<file path="config.mk">
export PLATFORM = ihp-sg13g2
export DESIGN_NAME = mul_hilo_ctrl
export DESIGN_NICKNAME = d
export VERILOG_FILES = /design/src/rtl/mul_hilo_ctrl.sv
export SDC_FILE = /design/constraint.sdc
export NUM_CORES = 1
export LEC_CHECK = 0
export BUFFER_PORTS_ARGS = -buffer_cell sg13g2_buf_2
export CAP_MARGIN = 20
export CORE_UTILIZATION = 45
export CTS_CLUSTER_DIAMETER = 120
export DETAILED_ROUTE_END_ITERATION = 8
export PLACE_DENSITY_LB_ADDON = 0.3
export SLEW_MARGIN = 15
export SYNTH_ARGS = -nofsm -noshare
export SYNTH_HDL_FRONTEND = slang
export SYNTH_SLANG_ARGS = --single-unit
</file>
<file path="constraint.sdc">
create_clock -name clk -period 1.35 [get_ports clk]
set_clock_uncertainty 0.2 [all_clocks]
set_input_delay 0.0675 -clock clk [delete_from_list [all_inputs] [get_ports clk]]
set_output_delay 0.0675 -clock clk [all_outputs]
set_load 0.01 [all_outputs]
</file>
<file path="src/rtl/mul_hilo_ctrl.sv">
// mul_hilo_ctrl: sequences multiply and HI/LO-move requests onto a fixed-latency multiplier
// and commits its 64-bit product into the architectural HI/LO registers.
// Define MUL_HILO_ACC_EN to build the MADD/MADDU accumulate path (ACC state, prod, adder).
module mul_hilo_ctrl #(
  parameter int unsigned LAT = 3
) (
  input  logic        clk,
  input  logic        resetn,
  input  logic        req_valid,
  output logic        req_ready,
  input  logic [2:0]  req_op,
  input  logic [31:0] req_a,
  input  logic [31:0] req_b,
  input  logic        flush,
  output logic [32:0] mul_src1,
  output logic [32:0] mul_src2,
  output logic        mul_start,
  input  logic [63:0] mul_result,
  output logic [31:0] hi,
  output logic [31:0] lo,
  output logic        busy,
  output logic        done
);

  localparam logic [2:0] OpMult  = 3'b000;
  localparam logic [2:0] OpMultu = 3'b001;
  localparam logic [2:0] OpMthi  = 3'b010;
  localparam logic [2:0] OpMtlo  = 3'b011;
`ifdef MUL_HILO_ACC_EN
  localparam logic [2:0] OpMadd  = 3'b100;
  localparam logic [2:0] OpMaddu = 3'b101;
`endif

  // WAIT lasts LAT cycles: loaded with LAT-1, commit happens in the cycle it reads zero.
  localparam logic [3:0] CntLoad = 4'(LAT - 1);

`ifdef MUL_HILO_ACC_EN
  typedef enum logic [1:0] {StIdle, StWait, StAcc} state_e;
`else
  typedef enum logic [1:0] {StIdle, StWait} state_e;
`endif

  state_e      state_q, state_d;
  logic [3:0]  cnt_q;
  logic [31:0] hi_q, lo_q;
  logic        acc;
  logic        is_mul;
  logic        is_acc_op;
  logic        commit_mul;
  logic        commit_acc;

`ifdef MUL_HILO_ACC_EN
  logic        acc_op_q;
  logic [63:0] prod_q;
`endif

  // Request decode: which codes launch the multiplier, and which accumulate.
  always_comb begin
`ifdef MUL_HILO_ACC_EN
    is_acc_op = (req_op == OpMadd) || (req_op == OpMaddu);
`else
    is_acc_op = 1'b0;
`endif
    is_mul = (req_op == OpMult) || (req_op == OpMultu) || is_acc_op;
  end

  // Operand extension: even opcodes among the multiplies (MULT/MADD) are signed.
  always_comb begin
    mul_src1 = {~req_op[0] & req_a[31], req_a};
    mul_src2 = {~req_op[0] & req_b[31], req_b};
  end

  // State register.
  always_ff @(posedge clk or negedge resetn) begin
    if (!resetn) state_q <= StIdle;
    else         state_q <= state_d;
  end

  // Next-state logic; flush always returns to IDLE from a busy state.
  always_comb begin
    state_d = state_q;
    unique case (state_q)
      StIdle: if (acc && is_mul) state_d = StWait;
      StWait: begin
        if (flush) begin
          state_d = StIdle;
        end else if (cnt_q == 4'd0) begin
`ifdef MUL_HILO_ACC_EN
          state_d = acc_op_q ? StAcc : StIdle;
`else
          state_d = StIdle;
`endif
        end
      end
`ifdef MUL_HILO_ACC_EN
      StAcc:  state_d = StIdle;
`endif
      default: state_d = StIdle;
    endcase
  end

  // Handshake, launch strobe and commit qualifiers; flush suppresses every commit.
  always_comb begin
    req_ready  = (state_q == StIdle);
    busy       = (state_q != StIdle);
    acc        = req_valid & req_ready & ~flush;
    mul_start  = acc & is_mul;
`ifdef MUL_HILO_ACC_EN
    commit_mul = (state_q == StWait) && (cnt_q == 4'd0) && !flush && !acc_op_q;
    commit_acc = (state_q == StAcc) && !flush;
`else
    commit_mul = (state_q == StWait) && (cnt_q == 4'd0) && !flush;
    commit_acc = 1'b0;
`endif
    done       = commit_mul | commit_acc;
  end

  // Latency counter: cleared on flush so a cancelled op leaves no residue.
  always_ff @(posedge clk or negedge resetn) begin
    if (!resetn) begin
      cnt_q <= 4'd0;
    end else if (acc && is_mul) begin
      cnt_q <= CntLoad;
    end else if (state_q == StWait) begin
      if (flush)               cnt_q <= 4'd0;
      else if (cnt_q != 4'd0)  cnt_q <= cnt_q - 4'd1;
    end
  end

`ifdef MUL_HILO_ACC_EN
  // Accumulate path: remember the op class and hold the product for the ACC add.
  always_ff @(posedge clk or negedge resetn) begin
    if (!resetn) begin
      acc_op_q <= 1'b0;
      prod_q   <= 64'd0;
    end else begin
      if (acc && is_mul) acc_op_q <= is_acc_op;
      if ((state_q == StWait) && (cnt_q == 4'd0) && !flush && acc_op_q) prod_q <= mul_result;
    end
  end
`endif

  // Architectural HI/LO: product commit, accumulate, or direct move.
  always_ff @(posedge clk or negedge resetn) begin
    if (!resetn) begin
      hi_q <= 32'd0;
      lo_q <= 32'd0;
    end else if (commit_mul) begin
      {hi_q, lo_q} <= mul_result;
`ifdef MUL_HILO_ACC_EN
    end else if (commit_acc) begin
      {hi_q, lo_q} <= {hi_q, lo_q} + prod_q;
`endif
    end else if (acc && (req_op == OpMthi)) begin
      hi_q <= req_a;
    end else if (acc && (req_op == OpMtlo)) begin
      lo_q <= req_a;
    end
  end

  assign hi = hi_q;
  assign lo = lo_q;

endmodule

</file>
Yosys cells after proc, flatten, opt, wreduce, memory -nomap -nowiden
Index checks and enable logic that the tools add are counted.
Widths: inputs -> output; s select.
{"block": "classes", "add_sub_neg": 1, "n_eq_ne": 7, "mux": 13, "bitwise_logic": 7, "n_reduce_logical": 19}
{"operator": "$mux 32", "count": 5}
{"operator": "$mux 4", "count": 4}
{"operator": "$reduce_bool 2->1", "count": 4}
{"operator": "$eq 3x2->1 const B", "count": 2}
{"operator": "$mux 2", "count": 3}
{"operator": "$reduce_and 2->1", "count": 3}
{"operator": "$and 1x1->1", "count": 5}
{"operator": "$logic_and 1x1->1", "count": 5}
{"operator": "$logic_not 4->1", "count": 1}
{"operator": "$pmux 2 s2", "count": 1}
{"operator": "$reduce_bool 4->1", "count": 1}
{"operator": "$sub 4x1->4 const B", "count": 1}
{"operator": "$eq 3x1->1 const B", "count": 1}
{"operator": "$logic_not 3->1", "count": 1}
{"operator": "$ne 3x3->1 const B", "count": 1}
{"operator": "$reduce_bool 3->1", "count": 1}
{"operator": "$eq 2x1->1 const B", "count": 1}
{"operator": "$logic_not 2->1", "count": 1}
{"operator": "$ne 2x1->1 const B", "count": 1}
{"operator": "$ne 2x2->1 const B", "count": 1}
{"operator": "$not 1->1", "count": 2}
{"operator": "$logic_not 1->1", "count": 1}
{"operator": "$logic_or 1x1->1", "count": 1}
{"block": "word_totals", "register_bits": 70, "in_bits": 135, "output_inout_bits": 134, "elab_cells": 51}

Longest topological paths before layout
Gate-level depths: netlist of run 1.
{"block": "logic_depth", "ltp_word": 7, "depth_mapped": 6}

Least setup slack after synthesis of run 1
OpenSTA, ideal clock, no wires.
{"block": "synth_timing", "path_type": "reg2reg", "startpoint": "register state_q[0]", "endpoint": "register hi_q[0] (netlist: hi[0])", "setup_ns": 0.122, "arrival_time_ns": 0.928, "required_ns": 1.028, "path_slack_ns": 0.101, "stages_incl_launch_ff": 7, "path_buffers": 2, "period_less_slack_ns": 1.249, "cell_sequence": "dfrbpq_1 nand2b_2 nor4_2 and2_2 buf_16 buf_16 mux2_1"}
{"block": "synth_via", "elab_chain_cells": 5}
{"element": "from (decl)", "line_no": "43", "text": "state_e state_q, state_d;"}
{"element": "from (signal assigned)", "line_no": "75", "text": "if (!resetn) state_q <= StIdle;"}
{"element": "from (signal assigned)", "line_no": "76", "text": "else state_q <= state_d;"}
{"element": "$logic_not 2->1", "line_no": "104", "text": "req_ready = (state_q == StIdle);"}
{"element": "$and 1x1->1 (2 in a row)", "line_no": "106", "text": "acc = req_valid & req_ready & ~flush;"}
{"element": "$logic_and 1x1->1", "line_no": "154", "text": "end else if (acc && (req_op == OpMthi)) begin"}
{"element": "$reduce_bool 2->1 (no line)"}
{"element": "to (signal assigned)", "line_no": "149", "text": "{hi_q, lo_q} <= mul_result;"}
{"element": "to (signal assigned)", "line_no": "155", "text": "hi_q <= req_a;"}
{"element": "to (decl)", "line_no": "45", "text": "logic [31:0] hi_q, lo_q;"}
Parallel ways exist; a longest one is shown, timed or not.
A chain may end at the register's enable or synchronous reset.

Worst setup path in the final report of run 1
{"block": "layout_timing", "startpoint": "register cnt_q[2]", "endpoint": "output done"}
{"block": "layout_via", "elab_chain_cells": 3}
{"element": "from (decl)", "line_no": "44", "text": "logic [3:0] cnt_q;"}
{"element": "from (signal assigned)", "line_no": "123", "text": "cnt_q <= CntLoad;"}
{"element": "from (signal assigned)", "line_no": "126", "text": "else if (cnt_q != 4'd0) cnt_q <= cnt_q - 4'd1;"}
{"element": "$logic_not 4->1", "line_no": "112", "text": "commit_mul = (state_q == StWait) && (cnt_q == 4'd0) && !flush;"}
{"element": "$logic_and 1x1->1 (2 in a row)", "line_no": "112"}
{"element": "to (decl)", "line_no": "22", "text": "output logic done"}
Every way passes these cells.

==> summary.md, run 1 <==
| Metric | Value |
|---|---|
| Status | `complete, but fails checks` |
| Failing checks | `fanout limit, setup timing` |
| Slew @ Worst Pin | `0.2502 ns` |
| Post-synthesis sequential area ratio | `48.60%` |
| GP Congestion | `0.5976` |
| Yosys warning total | `1` |
| RSZ-0062 raised after global routing | `yes` |
| Crit. Startpoint | `cnt_q[2]` |
| Die Y | `159.3 µm` |
| Vias/cell | `5.457` |
| Overflow after GRT | `0` |
| Clock period minus final worst setup slack | `1.413 ns` |
| CP Capture Type | `output pin` |
| Post-DP HPWL | `13,400 µm` |
| Mapped Cells | `310` |
| #FFs+latches synth | `69` |
| Largest net degree at the start of global routing | `17` |
| Final setup margin | `-0.06299 ns` |
| Starting density of the core | `46.43%` |
| Slew HR | `90.02%` |
| Power Dens Cells | `750.6 nW/µm²` |
| Htree depth | `4` |
| Total power | `8.678 mW` |
| Critical path data required time | `1.08 ns` |
| CP arrival | `1.15 ns` |
| Worst-skew pair later-pin latency | `0.33 ns` |
| Ports | `269` |
| Max-fanout violation count | `1` |
| First-pass GRT wire length | `29,430 µm` |
| Area delta synth->final | `66.24%` |
| Number of detailed-routing iterations run before antenna repair | `4` |
| GRT Total Usage | `10.34%` |
| Synth Flop Type | `dfrbpq_1` |
| DRC violation count after routing | `0` |
| Worst-path fanout max | `5` |
| Routed WL | `21,780 µm` |
| Port Buffer Count | `206` |
| Antenna violations before repair | `0` |
| Peak supply drop | `0.01039 V` |
| Largest area contributor in the netlist | `dfrbpq_1` |
| First DRT Iteration DRCs | `231` |
| Syn Area/Cell | `22.43 µm²` |
| Nets | `796` |
| Reg-to-reg endpoint | `lo[12]` |
| Row cnt | `32` |
| CTS tree | `done` |
| Tap Count | `0` |
| Via count | `3,656` |
| Ant. Diodes | `0` |
| Max cap viols | `0` |
| Post-layout util | `77.18%` |
| Final period utilization | `104.7%` |
| RR Startpoint | `cnt_q[2]` |
| CTS Buf Count | `17` |
| Synth top area share | `48.60%` |
| Synth area leaders | `dfrbpq_1 (49%), mux2_1 (33%), buf_1 (6.7%)` |
| Reg clk slew, reported paths | `0.03 ns` |
| WL per Instance | `32.50 µm` |
| Die ar. | `25,380 µm²` |
| Clock buffer depth | `2` |
| CP Launch Type | `flop` |
| Worst reg2reg path depth | `7` |
| Post-Place Setup Slack | `0.01165 ns` |
| Chip width | `159.3 µm` |
| Fmax | `707.7 MHz` |
| Leakage | `360.1 nW` |
| Clk sink count | `69` |
| Fin cells | `670` |
| Post-Syn Nets | `445` |
| Root cell of the clock tree | `buf_4` |
| Finish-stage setup viols | `53` |
| Core area | `14,980 µm²` |
| Final hold violations | `0` |
| Fillers | `526` |
| CP Class | `flop to output pin` |
| Number of distinct library cells after synthesis | `26` |
| HP Class | `primary input to output pin` |
| Placed Cells | `472` |
| FF-to-FF setup slack | `-0.04 ns` |
| CP Capture Point | `done` |
| Final Max Tran Viols | `0` |
| Vias in the first global route | `3,732` |
| Synth Cell Area | `6955 µm²` |
| Share of cells above drive strength 1 | `40.60%` |
| Post-route ant nets | `0` |
==> state kept, by name, summed over array words and instances, names as in the netlist <==
name / cells
hi: 32
lo: 32
state_q: 1
cnt_q: 4
==> where the power goes <==
part           internal, mW  switching (mW)  total (mW)
sequential             4.08           0.353        4.43
clock                 0.916           0.579        1.49
combinational          1.72            1.03        2.75
total                  6.71            1.96        8.68
==> metal layers <==
metal	global-route usage [%]	share of wire, %	wire [µm]	up-vias
Metal1	-	-	-	1782
Metal2	26.65	55	11930	1763
Metal3	15.91	42	9086	111
Metal4	0.1244	3.5	760	0
Metal5	0	0	0	-
==> what timing repair did <==
| item | 4_1_cts | 5_1_grt |
|---|---|---|
| pin swaps | 4 | 2 |
| hold endpoints to repair | 116 | 54 |
| gates resized for setup | 9 | 38 |
| setup buffers | 23 | 19 |
| setup endpoints to repair | 1 | 68 |
| hold buffers | 105 | 27 |
==> cells in the mapped netlist, types with 2 or more instances <==
cell type,n
nor2b_1,3
nor2_1,5
inv_1,4
buf_8,7
or2_1,2
buf_1,64
dfrbpq_1,69
mux2_1,126
mux2_2,2
nand4_1,2
buf_16,6
a21oi_1,3
nand2_1,2
nor3_1,2
buf_4,2
==> cell families after synthesis <==
| group | after synthesis | synth area share, % |
|---|---|---|
| compound gates | 5 | 0.6778 |
| simple gates | 25 | 3.574 |
| buf+inv | 83 | 13.70 |
| flops | 69 | 48.60 |
| mux | 128 | 33.45 |
==> stage by stage <==
stage,TNS [ns],cell area [µm²],hold WS [ns]
finish,-0.9500,11560,0.08559
global route,-5.035,11560,0.07040
CTS,-0.02357,10670,-0.1695
detailed placement,0,8281,-0.06496
global placement,0,8281,-0.06496
floorplan,0,6955,-0.03549
==> worst min path at each step <==
stage	startpoint	endpoint	slack (ns)	depth (start not counted)
2_1_floorplan	resetn	cnt_q[0]	-0.04	0
3_3_place_gp	req_b[2]	mul_src2[2]	-0.06	0
3_5_place_dp	req_b[2]	mul_src2[2]	-0.06	0
4_1_cts	req_a[19]	hi[19]	-0.17	3
5_1_grt	mul_result[26]	lo[26]	0.07	3
6_report	req_b[31]	mul_src2[31]	0.09	2
==> final cells by class <==
cell class / instances / area [µm²] / share of cell area, %
repair buffers: 411 / 5069 / 43.85
inverters: 4 / 21.77 / 0.1883
clock buffers: 17 / 391.9 / 3.390
multi-input cells: 158 / 2633 / 22.77
flip-flops and latches: 69 / 3386 / 29.28
clock inverters: 11 / 59.88 / 0.5179
==> worst max-delay path: stages (launching register included) <==
cell	delay (ns)
dfrbpq_2	0.21
nor4_2	0.18
buf_1	0.11
and2_2	0.11
buf_8	0.08
buf_16	0.07
buf_8	0.06
==> placed cells by master (no fill, tap or decap) <==
master         count
or3_1              1
or2_1              2
nor3_2             1
a22oi_1            1
nand4_1            2
dfrbpq_2           3
inv_1             15
mux2_2             2
a21oi_1            3
nor4_1             1
buf_4              6
buf_8             30
and2_2             1
buf_16             6
nor2b_1            3
nor2b_2            1
dfrbpq_1          66
nand2b_1           1
nand2b_2           1
nor2_1             4
nor3_1             1
buf_2            218
dlygate4sd3_1    132
buf_1             36
nor4_2             1
o21ai_1            1
nand3_1            1
nand2_1            2
mux2_1           126
nor2_2             2
Note: power is estimated with default switching activity, not from simulation.
==> run 2, diff against run 1 <==
==> constraint.sdc (replaced) <==
create_clock -name clk -period 1.35 [get_ports clk]
set_clock_uncertainty 0.2 [all_clocks]
set_input_delay 0.135 -clock clk [delete_from_list [all_inputs] [get_ports clk]]
set_output_delay 0.135 -clock clk [all_outputs]
set_load 0.01 [all_outputs]
==> run 2 against run 1 <==
Net effect: the run still ends with fanout limit, setup timing unresolved; critical path depth increased by 3; cell count decreased by 4.9%; hold slack got worse by 0.048 ns; clock power about the same; utilization decreased by 2.4 points; total power decreased by 0.66%; non-clock buffer count decreased by 33; via count decreased by 5.1%; largest cell class unchanged; largest power group unchanged.
==> summary.md, run 2 (synthesis results as in run 1) <==
| Metric | Value |
|---|---|
| Final hold violations | `0 (unchanged)` |
| Power Internal | `6.679 mW (was 6.713 mW)` |
| Via count | `3,470 (was 3,656)` |
| Clock network fraction of design power | `17.4% (was 17.2%)` |
| Tap Count | `0 (unchanged)` |
| Largest net degree at the start of global routing | `17 (unchanged)` |
| Row cnt | `32 (unchanged)` |
| Root cell of the clock tree | `buf_4 (unchanged)` |
| GRT Total Usage | `10.40% (was 10.34%)` |
| Ports | `269 (unchanged)` |
| Leakage | `366.3 nW (was 360.1 nW)` |
| Worst reg2reg path depth | `9 (was 7)` |
| Port Buffer Count | `206 (unchanged)` |
| Max cap viols | `0 (unchanged)` |
| Routed WL | `20,180 µm (was 21,780 µm)` |
| CTS tree | `done (unchanged)` |
| Fillers | `604 (was 526)` |
| NetSw | `1.941 mW (was 1.964 mW)` |
| Reg clk slew, reported paths | `0.03 ns (about the same)` |
| CP arrival | `1.51 ns (was 1.15 ns)` |
| Critical path data required time | `1.36 ns (was 1.08 ns)` |
| Worst-path fanout max | `8 (was 5)` |
| Vias/cell | `5.447 (was 5.457)` |
| Area of the multi-input gates | `2629 µm² (was 2633 µm²)` |
| First-pass GRT wire length | `28,810 µm (was 29,430 µm)` |
| Reg-to-reg endpoint | `lo[4] (was lo[12])` |
| FF-to-FF setup slack | `-0.15 ns (was -0.04 ns)` |
| Logic pwr share | `31.1% (was 31.7%)` |
| CP Launch Type | `flop (unchanged)` |
| CTS Buf Count | `17 (unchanged)` |
| Nets | `763 (was 796)` |
| Overflow after GRT | `0 (unchanged)` |
| CP Capture Type | `flop (was output pin)` |
| Ant. Diodes | `0 (unchanged)` |
| WL per Instance | `31.68 µm (was 32.50 µm)` |
| Worst-skew pair later-pin latency | `0.33 ns (about the same)` |
| Status | `complete, but fails checks (unchanged)` |
| Final period utilization | `110.8% (was 104.7%)` |
| WHS Endpoint | `cnt_q[2] (was mul_src2[31])` |
| Clock period minus final worst setup slack | `1.496 ns (was 1.413 ns)` |
| Antenna violations before repair | `0 (unchanged)` |
| Failing checks | `fanout limit, setup timing (unchanged)` |
| Finish-stage setup viols | `66 (was 53)` |
| Register area | `3386 µm² (unchanged)` |
| Chip width | `159.3 µm (unchanged)` |
| Die Y | `159.3 µm (unchanged)` |
| Hold Path Cell Cnt | `6 (was 2)` |
| Htree depth | `4 (unchanged)` |
| Most common cell after layout, fill and taps aside | `buf_2 (unchanged)` |
| Vias in the first global route | `3,670 (was 3,732)` |
| RR Startpoint | `state_q[0] (was cnt_q[2])` |
| Total power | `8.620 mW (was 8.678 mW)` |
| Max-fanout violation count | `1 (unchanged)` |
| Area delta synth->final | `61.15% (was 66.24%)` |
| Clk sink count | `69 (unchanged)` |
| Fmax | `668.3 MHz (was 707.7 MHz)` |
| Slew HR | `90.65% (was 90.02%)` |
| DRC violation count after routing | `0 (unchanged)` |
| Post-DP HPWL | `13,540 µm (was 13,400 µm)` |
| Post-route ant nets | `0 (unchanged)` |
| RSZ-0062 raised after global routing | `yes (unchanged)` |
| Share of cells above drive strength 1 | `42.86% (was 40.60%)` |
| Commonest cells after routing, fill and taps aside | `buf_2 (210), mux2_1 (126), dlygate4sd3_1 (100) (was buf_2 (218), dlygate4sd3_1 (132), mux2_1 (126))` |
| First DRT Iteration DRCs | `219 (was 231)` |
| Final setup margin | `-0.1464 ns (was -0.06299 ns)` |
| Clock buffer depth | `2 (unchanged)` |
| Starting density of the core | `46.43% (unchanged)` |
| Hold slack final | `0.03710 ns (was 0.08559 ns)` |
| GP Congestion | `0.5937 (was 0.5976)` |
| Power Dens Cells | `769.2 nW/µm² (was 750.6 nW/µm²)` |
| Sw frac | `22.51% (was 22.63%)` |
| Core area | `14,980 µm² (unchanged)` |
| HP Class | `primary input to flop (was primary input to output pin)` |
| Final Max Tran Viols | `0 (unchanged)` |
| Peak supply drop | `0.01459 V (was 0.01039 V)` |
| Slew @ Worst Pin | `0.2343 ns (was 0.2502 ns)` |
| CP Class | `flop to flop (was flop to output pin)` |
| Worst hold start | `flush (was req_b[31])` |
| Number of detailed-routing iterations run before antenna repair | `5 (was 4)` |
| Die ar. | `25,380 µm² (unchanged)` |
| Register share of total power | `51.5% (was 51.1%)` |
==> run 2: worst max path at each step <==
stage | start | to | cells past startpoint
6_report | state_q[0] | lo[4] | 9
3_5_place_dp | flush | lo[27] | 8
3_3_place_gp | flush | lo[17] | 7
5_1_grt | state_q[0] | cnt_q[2] | 13
2_1_floorplan | state_q[0] | hi[0] | 6
4_1_cts | state_q[0] | done | 6
==> run 2: routing by layer <==
metal	vias to the layer above	routed length (µm)	GRT usage, %	part of all wire (%)
Metal1	1716	-	-	-
Metal2	1666	11320	27.55	56
Metal3	88	8246	15.03	41
Metal4	0	609	0.6395	3.0
Metal5	-	0	0	0
==> run 2: worst max-delay path, cell delays in order (launching register included) <==
cell,delay (ns)
dfrbpq_2,0.19
buf_2,0.08
buf_8,0.07
nor2_2,0.08
nand4_1,0.20
buf_8,0.17
buf_8,0.09
buf_8,0.07
mux2_1,0.12
mux2_1,0.12
==> run 2: final cells by class <==
type	count	area share (%)
repair buffers	378	42.09
flip-flops and latches	69	30.21
multi-input cells	158	23.46
clock buffers	17	3.497
clock inverters	11	0.5342
inverters	4	0.2105
==> run 2: through the flow <==
stage	std cells	cell area (µm²)	setup WS (ns)	utilization, %	TNS (ns)
floorplan	310	6955	0.1006	-	0
global placement	480	8430	0.04058	56.27	0
detailed placement	482	8444	-0.1838	56.37	-2.055
CTS	626	10730	-0.1025	71.63	-0.9455
global route	637	11210	-0.1944	74.82	-7.863
finish	637	11210	-0.1464	74.82	-4.332
==> run 2: timing repair <==
action                                 in CTS  in global routing
resized for setup                          12                 42
setup buffers                              16                 14
pin swaps                                   5                  6
setup endpoints to repair                  16                 66
endpoints found under the hold margin      75                  0
hold buffers                              100                  0
==> run 2: power groups by stage <==
| stage | combinational [mW] | sequential (mW) | clock [mW] |
|---|---|---|---|
| 3_3_place_gp | 2.35 | 4.43 | 0 |
| 3_5_place_dp | 2.41 | 4.44 | 0 |
| 2_1_floorplan | 1.17 | 4.56 | 0 |
| 4_1_cts | 2.63 | 4.42 | 1.53 |
| 6_report | 2.68 | 4.44 | 1.50 |
| 5_1_grt | 2.87 | 4.51 | 1.63 |
==> run 3, diff against run 2 <==
HOLD_SLACK_MARGIN = 0.12   (was default)
==> run 3 against run 2 <==
Net effect: the run still ends with fanout limit, setup timing unresolved; critical endpoint is now done; via count is 4.5% higher; largest cell class unchanged; utilization is 3.3 points higher; register-to-register slack better by 0.08 ns; critical path depth is 2 lower; non-clock buffer count is 30 higher; critical path type is now flop to output pin.
==> summary.md, run 3 (synthesis results as in run 1) <==
| Metric | Value |
|---|---|
| RSZ-0062 raised after global routing | `yes (unchanged)` |
| Worst hold start | `flush (unchanged)` |
| Max cap viols | `0 (unchanged)` |
| Slew HR | `90.14% (was 90.65%)` |
| Area delta synth->final | `68.30% (was 61.15%)` |
| Chip width | `159.3 µm (unchanged)` |
| Final period utilization | `107.6% (was 110.8%)` |
| Root cell of the clock tree | `buf_4 (unchanged)` |
| NetSw | `2.002 mW (was 1.941 mW)` |
| Number of detailed-routing iterations run before antenna repair | `4 (was 5)` |
| Most common cell after layout, fill and taps aside | `buf_2 (unchanged)` |
| Power Dens Cells | `746.0 nW/µm² (was 769.2 nW/µm²)` |
| CP Class | `flop to output pin (was flop to flop)` |
| Post-DP HPWL | `13,540 µm (unchanged)` |
| GRT Total Usage | `10.51% (was 10.40%)` |
| Final setup margin | `-0.1028 ns (was -0.1464 ns)` |
| Die ar. | `25,380 µm² (unchanged)` |
| Clock period minus final worst setup slack | `1.453 ns (was 1.496 ns)` |
| Finish-stage setup viols | `48 (was 66)` |
| Antenna violations before repair | `0 (unchanged)` |
| Reg clk slew, reported paths | `0.03 ns (about the same)` |
| Logic pwr share | `31.8% (was 31.1%)` |
| Sw frac | `22.93% (was 22.51%)` |
| Fmax | `688.3 MHz (was 668.3 MHz)` |
| CTS tree | `done (unchanged)` |
| Share of cells above drive strength 1 | `40.18% (was 42.86%)` |
| Critical path data required time | `1.01 ns (was 1.36 ns)` |
| Commonest cells after routing, fill and taps aside | `buf_2 (211), dlygate4sd3_1 (133), mux2_1 (126) (was buf_2 (210), mux2_1 (126), dlygate4sd3_1 (100))` |
| DRC violation count after routing | `0 (unchanged)` |
| Clock network fraction of design power | `17.2% (was 17.4%)` |
| Hold slack final | `0.03636 ns (was 0.03710 ns)` |
| Htree depth | `4 (unchanged)` |
| Clock buffer depth | `2 (unchanged)` |
| Overflow after GRT | `0 (unchanged)` |
| GP Congestion | `0.5937 (unchanged)` |
| First DRT Iteration DRCs | `281 (was 219)` |
| Max-fanout violation count | `1 (unchanged)` |
| Tap Count | `0 (unchanged)` |
| Status | `complete, but fails checks (unchanged)` |
| Worst-skew pair later-pin latency | `0.33 ns (about the same)` |
| Vias/cell | `5.436 (was 5.447)` |
| Register share of total power | `50.9% (was 51.5%)` |
| CTS Buf Count | `17 (unchanged)` |
| Largest net degree at the start of global routing | `17 (unchanged)` |
| HP Class | `primary input to flop (unchanged)` |
| Via count | `3,626 (was 3,470)` |
| Leakage | `353.4 nW (was 366.3 nW)` |
| Vias in the first global route | `3,671 (was 3,670)` |
| Port Buffer Count | `206 (unchanged)` |
| Row cnt | `32 (unchanged)` |
| Peak supply drop | `0.01144 V (was 0.01459 V)` |
| First-pass GRT wire length | `29,350 µm (was 28,810 µm)` |
| Final hold violations | `0 (unchanged)` |
| CP arrival | `1.12 ns (was 1.51 ns)` |
| CP Launch Type | `flop (unchanged)` |
| Post-route ant nets | `0 (unchanged)` |
| Slew @ Worst Pin | `0.2471 ns (was 0.2343 ns)` |
| Nets | `793 (was 763)` |
| Fillers | `534 (was 604)` |
| Routed WL | `21,950 µm (was 20,180 µm)` |
| Crit. Startpoint | `state_q[0] (unchanged)` |
| RR Startpoint | `state_q[0] (unchanged)` |
| Failing checks | `fanout limit, setup timing (unchanged)` |
| Clk sink count | `69 (unchanged)` |
| Starting density of the core | `46.43% (unchanged)` |
| Worst-path fanout max | `2 (was 8)` |
| Ports | `269 (unchanged)` |
| Die Y | `159.3 µm (unchanged)` |
| Final Max Tran Viols | `0 (unchanged)` |
| CP Capture Type | `output pin (was flop)` |
| Ant. Diodes | `0 (unchanged)` |
| Core area | `14,980 µm² (unchanged)` |
| WL per Instance | `32.91 µm (was 31.68 µm)` |
| Power Internal | `6.729 mW (was 6.679 mW)` |
| Post-layout util | `78.14% (was 74.82%)` |
==> run 3: cell count changes in the layout (fill, tap and decap cells not counted) <==
cell,change
inv_1,+1
inv_2,-1
buf_4,-2
buf_8,-5
buf_1,+1
dlygate4sd3_1,+33
buf_16,+2
buf_2,+1
==> run 3: path summary, 6_finish.rpt <==
check | to | slack, ns | depth (start not counted)
worst max-delay path | done | -0.10 | 7
worst min-delay path | cnt_q[2] | 0.04 | 6
worst max register to register | cnt_q[2] | -0.07 | 13
worst min register to register | cnt_q[3] | 0.13 | 2
max in group asynchronous | lo[31] | 0.42 | 3
min in group asynchronous | lo[17] | 0.31 | 3
==> run 3: critical path, cell delays in order, from the launching register on <==
cell,delay (ns)
dfrbpq_2,0.19
nand2b_2,0.06
nor4_2,0.11
buf_1,0.10
and2_2,0.11
buf_8,0.08
buf_16,0.07
buf_8,0.06
==> run 3: cell type report <==
class                   instances  area (µm²)  share of cell area [%]
multi-input cells             158        2629                   22.46
flip-flops and latches         69        3386                   28.93
repair buffers                408        5216                   44.57
clock inverters                11       59.88                  0.5115
clock buffers                  17       391.9                   3.348
inverters                       4       21.77                  0.1860
==> run 3: timing repair <==
action | 4_1_cts | 5_1_grt
gates resized for setup | 12 | 36
hold endpoints to repair | 140 | 55
endpoints found under the setup margin | 16 | 66
pin swaps | 5 | 3
hold buffers | 106 | 27
setup buffers | 16 | 11
==> run 3: per-stage QoR <==
stage          setup TNS, ns  cells  power [mW]  instance area, µm²  worst slack [ns]
2_1_floorplan              0    310       5.730                6955            0.1006
3_3_place_gp               0    480       6.784                8430           0.04058
3_5_place_dp          -2.055    482       6.852                8444           -0.1838
4_1_cts              -0.9455    632       8.608               10830           -0.1025
5_1_grt               -6.070    667       9.125               11700           -0.2040
6_report              -1.553    667       8.731               11700           -0.1028
==> run 3: power by group through the flow <==
stage          sequential (mW)  combinational, mW  clock, mW
2_1_floorplan             4.56               1.17          0
3_3_place_gp              4.43               2.35          0
3_5_place_dp              4.44               2.41          0
4_1_cts                   4.42               2.65       1.53
5_1_grt                   4.52               2.98       1.63
6_report                  4.45               2.78       1.51
==> run 3: per-layer routing <==
metal / GRT usage [%] / routed length [µm] / vias up
Metal3: 15.76 / 8925 / 79
Metal4: 0.1421 / 629 / 0
Metal1: - / - / 1777
Metal5: 0 / 0 / -
Metal2: 27.59 / 12400 / 1770
